==> src/rtl/relu_maxpool2x2.sv <==
// Streaming ReLU followed by 2x2 / stride-2 max pooling over a W x H raster feature map.
// Even rows park their horizontal pair maxima in a half-width line buffer until the odd row arrives.
module relu_maxpool2x2 #(
  parameter int DW = 10,
  parameter int W  = 24,
  parameter int H  = 24
) (
  input  logic                 clk,
  input  logic                 rst_n,
  input  logic                 in_valid,
  input  logic signed [DW-1:0] in_data,
  output logic                 out_valid,
  output logic signed [DW-1:0] out_data,
  output logic                 frame_done
);

  localparam int CW = (W > 2) ? $clog2(W) : 1;
  localparam int RW = (H > 2) ? $clog2(H) : 1;
  localparam int LW = (W > 2) ? $clog2(W / 2) : 1;

  localparam logic [CW-1:0] COL_LAST = CW'(W - 1);
  localparam logic [RW-1:0] ROW_LAST = RW'(H - 1);

  logic [CW-1:0] col;
  logic [RW-1:0] row;
  logic [DW-1:0] h;
  logic [DW-1:0] linebuf [W/2];

  logic [DW-1:0] r;
  logic [DW-1:0] m;
  logic [DW-1:0] lb_rd;
  logic [DW-1:0] p;
  logic [LW-1:0] lb_idx;
  logic          lb_we;

  // After clamping, both operands are non-negative, so plain unsigned compares give the signed maximum.
  assign r      = in_data[DW-1] ? '0 : in_data;
  assign m      = (h > r) ? h : r;
  assign lb_idx = LW'(col >> 1);
  assign lb_rd  = linebuf[lb_idx];
  assign p      = (lb_rd > m) ? lb_rd : m;
  assign lb_we  = rst_n && in_valid && col[0] && !row[0];

  // NOTE: the line buffer has no reset; every entry is written on an even row before the
  // odd row reads it, so clearing it would only cost a reset fan-out across the array.
  always_ff @(posedge clk) begin
    if (lb_we) linebuf[lb_idx] <= m;
  end

  // NOTE: all state uses non-blocking assignments so every register samples pre-edge values.
  always_ff @(posedge clk) begin
    if (!rst_n) begin
      col        <= '0;
      row        <= '0;
      h          <= '0;
      out_valid  <= 1'b0;
      out_data   <= '0;
      frame_done <= 1'b0;
    end else begin
      out_valid  <= 1'b0;
      frame_done <= 1'b0;
      if (in_valid) begin
        if (!col[0]) begin
          h <= r;
        end else if (row[0]) begin
          out_valid  <= 1'b1;
          out_data   <= p;
          frame_done <= (row == ROW_LAST) && (col == COL_LAST);
        end

        if (col == COL_LAST) begin
          col <= '0;
          row <= (row == ROW_LAST) ? '0 : row + 1'b1;
        end else begin
          col <= col + 1'b1;
        end
      end
    end
  end

endmodule

==> config.mk <==
export PLATFORM = asap7
export DESIGN_NAME = relu_maxpool2x2
export DESIGN_NICKNAME = d
export VERILOG_FILES = /design/src/rtl/relu_maxpool2x2.sv
export SDC_FILE = /design/constraint.sdc
export NUM_CORES = 1
export LEC_CHECK = 0
export ABC_AREA = 1
export BUFFER_PORTS_ARGS = -buffer_cell BUFx2_ASAP7_75t_R
export CORE_UTILIZATION = 57
export CORNER = TC
export CTS_CLUSTER_DIAMETER = 5
export DETAILED_ROUTE_END_ITERATION = 8
export GPL_TIMING_DRIVEN = 0
export PLACE_DENSITY = 0.79
export SETUP_SLACK_MARGIN = 2.0
export SYNTH_ARGS = -nofsm -noshare
export SYNTH_HDL_FRONTEND = slang
export SYNTH_SLANG_ARGS = --single-unit
==> constraint.sdc <==
# times in ps, capacitances in fF
create_clock -name clk -period 430 [get_ports clk]
set_input_delay 21.5 -clock clk [delete_from_list [all_inputs] [get_ports clk]]
set_output_delay 21.5 -clock clk [all_outputs]
set_load 10 [all_outputs]
Yosys cells after proc, flatten, opt, wreduce, memory -nomap -nowiden
Memory sizes are Yosys's and may differ from the RTL's. A register that Yosys moved wholly into a read port is not among the register bits.
Index checks and enable logic that the tools add are counted.
Widths: inputs -> output; s select.
{"block": "op_classes", "n_addsub": 2, "n_mul": 0, "div_mod_pow": 0, "magnitude_cmp": 2, "eq_ne": 2, "shift": 0, "muxes": 10, "n_bitwise": 1, "n_reduce_logical": 10}
{"cell": "$mux 10", "n": 2}
{"cell": "$add 5x1->5 const B", "n": 2}
{"cell": "$eq 5x5->1 const B", "n": 2}
{"cell": "$gt 10x10->1", "n": 1}
{"cell": "$gt 10x9->1", "n": 1}
{"cell": "$mux 5", "n": 2}
{"cell": "$mux 9", "n": 1}
{"cell": "$mux 4", "n": 2}
{"cell": "$reduce_and 3->1", "n": 2}
{"cell": "$logic_and 1x1->1", "n": 4}
{"cell": "$reduce_and 2->1", "n": 2}
{"cell": "$reduce_and 4->1", "n": 1}
{"cell": "$mux 1", "n": 3}
{"cell": "$logic_not 1->1", "n": 1}
{"cell": "$not 1->1", "n": 1}
{"block": "word_totals", "ff_bits": 32, "latch_bits": 0, "ramBits": 120, "rom_bits": 0, "output_inout_bits": 12, "wordCells": 34, "n_memories": 1}
{"name": "linebuf", "depth": 12, "width": 10, "read_ports": 1, "rd_ports_with_merged_regs": 1, "write_ports": 1, "line": "27", "source": "logic [DW-1:0] linebuf [W/2];"}

Logic depth before layout (Yosys ltp)
Gate-level depths: netlist of the first run.
{"block": "logic_depth", "depth_word": 5, "mapped_depth": 22, "depth_no_buf": 20}

Least setup slack after synthesis of the first run
Ideal clock, no wire load.
{"block": "synth_path", "path_kind": "register to register", "from": "register h[5]", "to": "register out_data[0]", "setup_ps": 21.5, "t_arrival_ps": 472.6, "required_ps": 408.5, "setup_slack_ps": -64.2, "stages_incl_launch_ff": 21, "n_path_buf": 1, "path_cell_list": "DFFHQNx1 > INVx1 > OAI21x1 > NAND2x1 > NOR2x1 > NAND2x2 > NOR2x2 > NAND2x1 > OAI21x1 > BUFx12f > NOR2x1 > OAI21x1 > NAND2x1 > NOR2x1 > NAND2x1 > NOR3x1 > INVx2 > OAI21x1 > NAND2x1 > NAND2x1 > AOI21x1"}
{"block": "synth_between", "elab_chain_len": 4}
{"element": "start, declared", "line": "26", "source": "logic [DW-1:0] h;"}
{"element": "start signal, assigned", "line": "64", "source": "h <= r;"}
{"element": "$gt 10x9->1", "line": "38", "source": "assign m = (h > r) ? h : r;"}
{"element": "$mux 10 (*)", "line": "38"}
{"element": "$gt 10x10->1", "line": "41", "source": "assign p = (lb_rd > m) ? lb_rd : m;"}
{"element": "$mux 10 (*)", "line": "41"}
{"element": "end signal, assigned", "line": "67", "source": "out_data <= p;"}
{"element": "end, declared", "line": "13", "source": "output logic signed [DW-1:0] out_data,"}
Every way passes the cells marked *; elsewhere a longest branch is shown, timed or not.
A chain may end at the register's enable or synchronous reset.

Worst setup path after layout of the first run
{"block": "layout_path", "from": "register h[5]", "to": "register out_data[2]"}
The elaborated chain is that of the path after synthesis.

==> results.cfg, run 1 <==
[placed_design]
place_ws_ps = -118
dpl.hpwl_um = 1740
numPortBuffers = 21
place_congestion = 0.609
place_inst = 1065

[timing]
max-slew-margin-rel_pct = 67.3
fin_skew_ps = 6.63
hold_viol_final = 0
setup_slack_ps = -43.2
grt_setup_unrepaired = true
worst_hold_slack_ps = 2.60
min_period_ps = 473
max_freq_mhz = 2110
setup_violations = 8
drv_slew = 0
min_period_over_period_pct = 110
worst_pin_slew_ps = 105

[setup_path]
endpoint_kind = register
r2r_slack_ps = -43
worst_ep_required_time_ps = 499
path_class = register to register
crit_path_start = h[5]$_SDFFE_PN0P_
reg2reg_from = h[5]$_SDFFE_PN0P_
crit_fanout = 8
cp_data_arrival_time_ps = 542
startpoint_type = register

[worst_hold_path]
hp-class = primary input to register
min_from = in_data[8]

[floorplan]
core_um2 = 199
die_w_um = 16.3
io_pins = 25
rows = 52
die_h_um = 16.3
initial_core_util_pct = 58.2
die_area_um2 = 265

[outcome]
violations = negative setup slack
outcome = finished, violations left

[yosys]
syn-num-nets = 953
yosys_warnings = 1
ys_types = 27
syn_area_um2 = 116
syn_inst = 940
ys_seq_area_share_pct = 35.7
synth_area_per_cell_um2 = 0.123
ys_seq_elements = 142

[cells_and_area]
layout-drive-gt1-share_pct = 30.4
layout_common_cells = AO21x1 (150), DFFHQNx1 (141), AOI21x1 (129), AND2x2 (92), INVx1 (83)
final_common_cell = AO21x1
fin_util_pct = 65.4
final_cells = 1135
nets = 1032
area_delta_synth_final_pct = 12.4
insertedDiodeCount = 0

[clock_network]
cts_max_level = 4
root_buffer = BUFx4
clk_latency_ps = 85
cts_tree = done
cts.sinks = 142
clkSlewWorstSetupHoldPaths_ps = 16
cts_max_path_buffers = 2
cts_made_buffers = 17

[run]
max-cap-violations = 0

[detailed_routing]
route.final.wire_length_um = 2370
drcViolationCount = 0
avgRoutedWirePerCell_um = 2.09
num_vias = 8178
detail-route-antenna-nets = 0
drt_iter0_markers = 134
firstDrtPassIters = 4
vias_per_cell = 7.21

[global_route]
grt_usage_pct = 11.1
grt_pass1_vias = 7455
grt_overflow = 0
grt_max_degree = 17
grt_pass1_wl_um = 3720

[pwr]
p_leak_nw = 126
irDropWorstVdd_mv = 3.36
total_power_mw = 1.15
p_per_area_nw_per_um2 = 8830
-- through the flow --
step / setup TNS, ps / cell area [um2]
final: -320 / 130
after global placement: -901 / 121
after detailed placement: -923 / 121
after global routing: -453 / 130
after floorplan: -343 / 116
after CTS: -303 / 129
-- worst max-delay path, cell delays in order, from the launching register on --
cell,delay [ps]
DFFHQNx2,65
BUFx6f,23
NAND3x2,12
NAND2x1,14
NOR2x1,21
NAND2x2,23
NOR2x2,14
NAND2x1,15
OAI21x1,27
BUFx12,40
NOR2x2,14
OAI21x1,11
NAND2x1,23
NOR2x1,15
NAND2x1,16
NOR3x1,23
INVx2,13
OAI21x1,13
BUFx6f,24
NAND2x1,14
NAND2x1,17
AOI21x1,14
-- routing by layer --
layer | GRT usage (%) | vias to the layer above | wire, um
M5 | 2.04 | 2 | 38
M1 | - | 3240 | -
M6 | 0 | 2 | 0
M3 | 22.3 | 404 | 1170
M7 | 0.108 | - | 2
M4 | 3.20 | 48 | 234
M2 | 26.5 | 4482 | 927
-- sequential cells by signal (all words and copies together) (netlist names), named ones only --
name and cells:
linebuf 108, h 9, out_data 9, col 5, out_valid 1, frame_done 1
row 5
-- cells by family after synthesis --
group / Yosys count / synth area share [%]
other: 1 / 0.0377
buffers and inverters: 148 / 7.46
XOR/XNOR: 12 / 1.66
flip-flops: 142 / 35.7
AO/OA/AOI/OAI: 356 / 31.7
AND/OR/NAND/NOR: 281 / 23.4
-- timing repair --
item / 4_1_cts / 5_1_grt
endpoints found under the hold margin: 20 / 3
cloned: 1 / 0
hold buffers: 13 / 4
resized for setup: 23 / 3
pin swaps: 11 / 7
endpoints found under the setup margin: 8 / 8
setup buffers: 14 / 7
-- area by class of cell --
cell class | count | area [um2]
buffer | 50 | 4.34
clock buffer | 23 | 4.75
clock inverter | 8 | 1.21
fill | 1043 | 68.9
inverter | 98 | 4.64
multi-input combinational | 649 | 66.1
sequential | 142 | 41.4
tap | 104 | 3.03
tie | 1 | 0.0437
timing repair buffer | 60 | 4.90
-- final timing paths --
path                                                  to  cells after the start
worst max-delay path            out_data[2]$_SDFFE_PN0P_                     21
worst min-delay path                   h[8]$_SDFFE_PN0P_                      5
worst max register to register  out_data[2]$_SDFFE_PN0P_                     21
worst min register to register   linebuf[7][2]$_DFFE_PP_                      2
-- synth_stat cells, drive strengths merged --
master | number | area, um2
AND2 | 93 | 8.19
AND3 | 10 | 0.875
AND4 | 4 | 0.408
AND5 | 2 | 0.233
AO21 | 150 | 13.1
AOI21 | 129 | 15.0
BUF | 50 | 4.21
DFFHQN | 142 | 41.4
INV | 98 | 4.45
NAND2 | 66 | 6.18
NAND3 | 9 | 1.97
NOR2 | 84 | 7.99
NOR3 | 3 | 0.481
OA21 | 22 | 2.25
OA211 | 4 | 0.467
OAI21 | 51 | 5.95
OR3 | 10 | 0.875
TIELO | 1 | 0.0437
XNOR2 | 1 | 0.160
XOR2 | 11 | 1.76
-- power by group --
group,switching (mW),internal (mW)
Combinational,0.186,0.126
Sequential,0.0121,0.422
Clock,0.167,0.240
Power figures use the tool's default switching activity.
==> run 2: changes to the inputs <==
--- a/config.mk
+++ b/config.mk
@@ -7,12 +7,14 @@
 export LEC_CHECK = 0
 export ABC_AREA = 1
 export BUFFER_PORTS_ARGS = -buffer_cell BUFx2_ASAP7_75t_R
-export CORE_UTILIZATION = 57
+export CELL_PAD_IN_SITES_DETAIL_PLACEMENT = 2
+export CELL_PAD_IN_SITES_GLOBAL_PLACEMENT = 2
+export CORE_UTILIZATION = 38
 export CORNER = TC
 export CTS_CLUSTER_DIAMETER = 5
 export DETAILED_ROUTE_END_ITERATION = 8
 export GPL_TIMING_DRIVEN = 0
-export PLACE_DENSITY = 0.79
+export PLACE_DENSITY_LB_ADDON = 0.1
 export SETUP_SLACK_MARGIN = 2.0
 export SYNTH_ARGS = -nofsm -noshare
 export SYNTH_HDL_FRONTEND = slang
==> results.cfg, run 2 (same netlist as run 1, synthesis figures left out) <==
[cells_and_area]
area_delta_synth_final_pct = 13.2
top_regs = linebuf: 108 flops, h: 9 flops, out_data: 9 flops
insertedDiodeCount = 0
final_common_cell = AO21x1
layout-drive-gt1-share_pct = 29.9
top_register = linebuf
layout_common_cells = AO21x1 (150), DFFHQNx1 (141), AOI21x1 (129), AND2x2 (92), INVx1 (83)
fin_util_pct = 43.6
stdcell_area_um2 = 131
n_fill_cell = 1928
nets = 1028
largest_reg_flops = 108

[clock_network]
cts_tree = done
clkSlewWorstSetupHoldPaths_ps = 15
cts_max_level = 4
clk_latency_ps = 86
root_buffer = BUFx4
cts.sinks = 142
cts_made_buffers = 17
cts_max_path_buffers = 2

[timing]
fin_skew_ps = 7.90
worst_pin_slew_ps = 110
max-slew-margin-rel_pct = 65.5
grt_setup_unrepaired = true
tns_ps = -418
setup_violations = 8
hold_viol_final = 0
max_freq_mhz = 2060
drv_slew = 0
setup_slack_ps = -55.6
min_period_over_period_pct = 113
min_period_ps = 486

[global_route]
m4_usage_pct = 1.66
grt_max_degree = 17
use_m3_pct = 18.8
busiest_layer = M2
grt_usage_pct = 9.27
grt_pass1_vias = 7923
grt_use_m2_pct = 23.0
grt_overflow = 0
grt_pass1_wl_um = 4330

[placed_design]
numPortBuffers = 21
place_congestion = 0.555
place_ws_ps = -144
dpl_cell_area_um2 = 121
dpl.hpwl_um = 2140

[floorplan]
initial_core_util_pct = 38.5
core_um2 = 301
die_h_um = 19.5
die_area_um2 = 379
rows = 64
die_w_um = 19.5
io_pins = 25

[setup_path]
crit_top_cell = NAND2x1
crit_path_cell_trace = BUFx3 -> INVx4 -> BUFx2 -> AO21x1 -> AO21x1 -> AO21x1 -> OAI21x1 -> INVx2 -> OAI21x1 -> NAND2x1 -> NOR2x1 -> NAND2x1 -> NOR3x1 -> INVx2 -> OAI21x1 -> BUFx6f -> NAND2x1 -> NAND2x1 -> AOI21x1
startpoint_type = register
cp_data_arrival_time_ps = 554
crit_path_max_incr_delay_ps = 48
crit_buf_inv = 6
worst_ep_required_time_ps = 499
crit_family = buffers and inverters
crit_fanout = 10
cpMaxStageDelayCell = DFFHQNx1
endpoint_kind = register
path_class = register to register

[pwr]
total_power_mw = 1.22
p_leak_nw = 128
p_per_area_nw_per_um2 = 9310
irDropWorstVdd_mv = 3.50

[detailed_routing]
route.final.wire_length_um = 2850
detail-route-antenna-nets = 0
drcViolationCount = 0
vias_per_cell = 7.02
wirelength_m2_um = 1340
num_vias = 8093
drt_iter0_markers = 107
avgRoutedWirePerCell_um = 2.47
wl_m3_um = 1380
m4_length_um = 104
firstDrtPassIters = 3

[run]
max-cap-violations = 0

[worst_hold_path]
hp-class = primary input to register

[outcome]
outcome = finished, violations left
violations = negative setup slack
[run 2: cell types whose count changed in the layout (fill, tap and decap cells not counted), sizes merged]
cell     delta
CKINVDC     -2
INV         -4
[run 2: power breakdown]
group	switching, mW	total, mW	internal, mW
registers	0.0119	0.434	0.422
clock network	0.160	0.476	0.316
logic	0.190	0.314	0.124
total	0.361	1.22	0.862
[run 2: worst register-to-register path, stage delays in order, from the launching register on]
cell and delay, ps:
DFFHQNx1 48, BUFx3 31, INVx4 25, BUFx2 45, AO21x1 27, AO21x1 18, AO21x1 32, OAI21x1 30
INVx2 24, OAI21x1 21, NAND2x1 17, NOR2x1 13, NAND2x1 20, NOR3x1 23, INVx2 13, OAI21x1 12
BUFx6f 23, NAND2x1 15, NAND2x1 18, AOI21x1 16
[run 2: layer usage]
metal / part of all wire, % / vias up
M4: 3.6 / 37
M3: 48 / 193
M1: - / 3231
M6: 0 / 0
M5: 1.2 / 0
M7: 0 / -
M2: 47 / 4632
[run 2: path summary, 6_finish.rpt]
check / to / depth (start not counted) / from / slack [ps]
worst min-delay path: h[5]$_SDFFE_PN0P_ / 4 / in_data[5] / 5
worst max-delay path: out_data[5]$_SDFFE_PN0P_ / 19 / register / -56
worst min register to register: h[8]$_SDFFE_PN0P_ / 1 / h[8]$_SDFFE_PN0P_ / 64
worst max register to register: out_data[5]$_SDFFE_PN0P_ / 19 / register / -56
[run 2: final cells by class]
cell class | count | area (um2) | area share (%)
well taps | 128 | 3.73 | 2.84
plain buffers | 50 | 4.37 | 3.33
flip-flops and latches | 142 | 41.4 | 31.5
tie cells | 1 | 0.0437 | 0.0333
inverters | 98 | 4.65 | 3.54
multi-input cells | 649 | 66.1 | 50.3
repair buffers | 56 | 4.56 | 3.47
clock inverters | 2 | 0.204 | 0.155
clock buffers | 27 | 6.34 | 4.83
[run 2: what timing repair did]
| action | in CTS | in global routing |
|---|---|---|
| setup buffers | 16 | 2 |
| endpoints found under the setup margin | 38 | 8 |
| cloned | 1 | 0 |
| endpoints found under the hold margin | 21 | 0 |
| gates resized for setup | 26 | 2 |
| pin swaps | 11 | 5 |
| hold buffers | 16 | 0 |
[run 2: stage by stage]
| stage | hold slack, ps | cells |
|---|---|---|
| 3_3_place_gp | 62.1 | 1089 |
| 5_1_grt | 2.12 | 1153 |
| 6_report | 4.82 | 1153 |
| 4_1_cts | 1.43 | 1151 |
| 3_5_place_dp | 63.8 | 1089 |
| 2_1_floorplan | 40.0 | 940 |
==> run 3: changes to the inputs <==
--- a/config.mk
+++ b/config.mk
@@ -14,7 +14,7 @@
 export CTS_CLUSTER_DIAMETER = 5
 export DETAILED_ROUTE_END_ITERATION = 8
 export GPL_TIMING_DRIVEN = 0
-export PLACE_DENSITY_LB_ADDON = 0.1
+export PLACE_DENSITY = 0.89
 export SETUP_SLACK_MARGIN = 2.0
 export SYNTH_ARGS = -nofsm -noshare
 export SYNTH_HDL_FRONTEND = slang
==> results.cfg, run 3 (same netlist as run 1, synthesis figures left out) <==
[outcome]
outcome = finished, violations left
violations = negative setup slack

[cells_and_area]
largest_reg_flops = 108
layout-drive-gt1-share_pct = 29.9
top_register = linebuf
final_common_cell = AO21x1
top_regs = linebuf: 108 flops, h: 9 flops, out_data: 9 flops
nets = 1025
insertedDiodeCount = 0
layout_common_cells = AO21x1 (150), DFFHQNx1 (140), AOI21x1 (129), AND2x2 (92), INVx1 (83)
n_fill_cell = 1836
area_delta_synth_final_pct = 12.8
stdcell_area_um2 = 131

[worst_hold_path]
hp-class = primary input to register

[pwr]
total_power_mw = 1.21
p_leak_nw = 127
irDropWorstVdd_mv = 2.91
p_per_area_nw_per_um2 = 9240

[timing]
drv_slew = 0
worst_pin_slew_ps = 113
worst_hold_slack_ps = 2.89
min_period_over_period_pct = 111
tns_ps = -378
grt_setup_unrepaired = true
hold_viol_final = 0
min_period_ps = 479
setup_violations = 8
setup_slack_ps = -49.1
fin_skew_ps = 6.59
max_freq_mhz = 2090
max-slew-margin-rel_pct = 64.6

[placed_design]
dpl_cell_area_um2 = 121
numPortBuffers = 21
dpl.hpwl_um = 2100
place_ws_ps = -121
place_congestion = 0.573

[global_route]
grt_pass1_vias = 8279
grt_max_degree = 17
grt_pass1_wl_um = 4560
grt_overflow = 0
grt_usage_pct = 9.61

[detailed_routing]
drcViolationCount = 0
wirelength_m2_um = 1220
m4_length_um = 152
avgRoutedWirePerCell_um = 2.57
vias_per_cell = 7.26
route.final.wire_length_um = 2960
drt_iter0_markers = 153
wl_m3_um = 1540
num_vias = 8367
firstDrtPassIters = 4
detail-route-antenna-nets = 0

[floorplan]
core_um2 = 301
io_pins = 25
die_w_um = 19.5
rows = 64
die_h_um = 19.5
die_area_um2 = 379
initial_core_util_pct = 38.5

[setup_path]
worst_ep_required_time_ps = 497
cp_data_arrival_time_ps = 546
path_class = register to register
startpoint_type = register
endpoint_kind = register
crit_fanout = 8

[clock_network]
cts.sinks = 142
cts_tree = done
clk_latency_ps = 86
clkSlewWorstSetupHoldPaths_ps = 19
cts_max_path_buffers = 2
root_buffer = BUFx4
cts_max_level = 4
cts_made_buffers = 17

[run]
max-cap-violations = 0
run 3: changes by cell type in the layout (fill, tap and decap cells not counted), sizes merged:
cell	change
BUF	-2
INV	+1
run 3: power breakdown:
group / internal [mW] / switching (mW)
clock network: 0.293 / 0.163
logic: 0.124 / 0.195
registers: 0.422 / 0.0122
run 3: repair_timing:
item / in CTS / in global routing
setup buffers: 16 / 1
endpoints found under the setup margin: 27 / 8
hold buffers: 13 / 1
cloned: 1 / 0
pin swaps: 9 / 0
hold endpoints to repair: 16 / 1
resized for setup: 25 / 2
run 3: per-stage QoR:
step | utilization (%) | std cells
after global placement | 40.3 | 1089
after global routing | 43.5 | 1152
after CTS | 43.4 | 1150
after detailed placement | 40.3 | 1089
final | 43.5 | 1152
after floorplan | - | 940
run 3: routing by layer:
layer | vias up | global-route usage (%) | part of all wire [%]
M5 | 0 | 1.78 | 1.8
M1 | 3226 | - | -
M2 | 4790 | 21.9 | 41
M7 | - | 0 | 0
M3 | 299 | 21.1 | 52
M6 | 0 | 0 | 0
M4 | 52 | 1.39 | 5.1
run 3: worst paths after layout:
path | start | endpoint | slack, ps | depth (start not counted)
setup / recovery | h[6]$_SDFFE_PN0P_ | out_data[5]$_SDFFE_PN0P_ | -49 | 19
hold / removal | in_data[9] | h[6]$_SDFFE_PN0P_ | 3 | 4
setup reg to reg | h[6]$_SDFFE_PN0P_ | out_data[5]$_SDFFE_PN0P_ | -49 | 19
hold reg to reg | linebuf[3][3]$_DFFE_PP_ | linebuf[3][3]$_DFFE_PP_ | 65 | 2
run 3: final cells by class:
class	instances	area (um2)	share of cell area (%)
tie cells	1	0.0437	0.0334
well taps	128	3.73	2.85
plain buffers	50	4.37	3.34
multi-input cells	649	66.1	50.5
repair buffers	53	4.39	3.35
clock inverters	3	0.292	0.223
flip-flops and latches	142	41.4	31.6
inverters	98	4.64	3.54
clock buffers	28	5.98	4.56
run 3: critical path: stages, from the launching register on:
cell	delay (ps)
DFFHQNx1	69
INVx1	25
XOR2x2	34
NAND3x2	23
NOR2x2	19
NAND2x1	17
OAI21x1	29
BUFx12	40
NOR2x2	13
OAI21x1	12
NAND2x1	23
NOR2x1	18
NAND2x1	17
NOR3x1	21
INVx2	14
OAI21x1	13
BUFx6f	23
NAND2x1	15
NAND2x1	15
AOI21x1	14
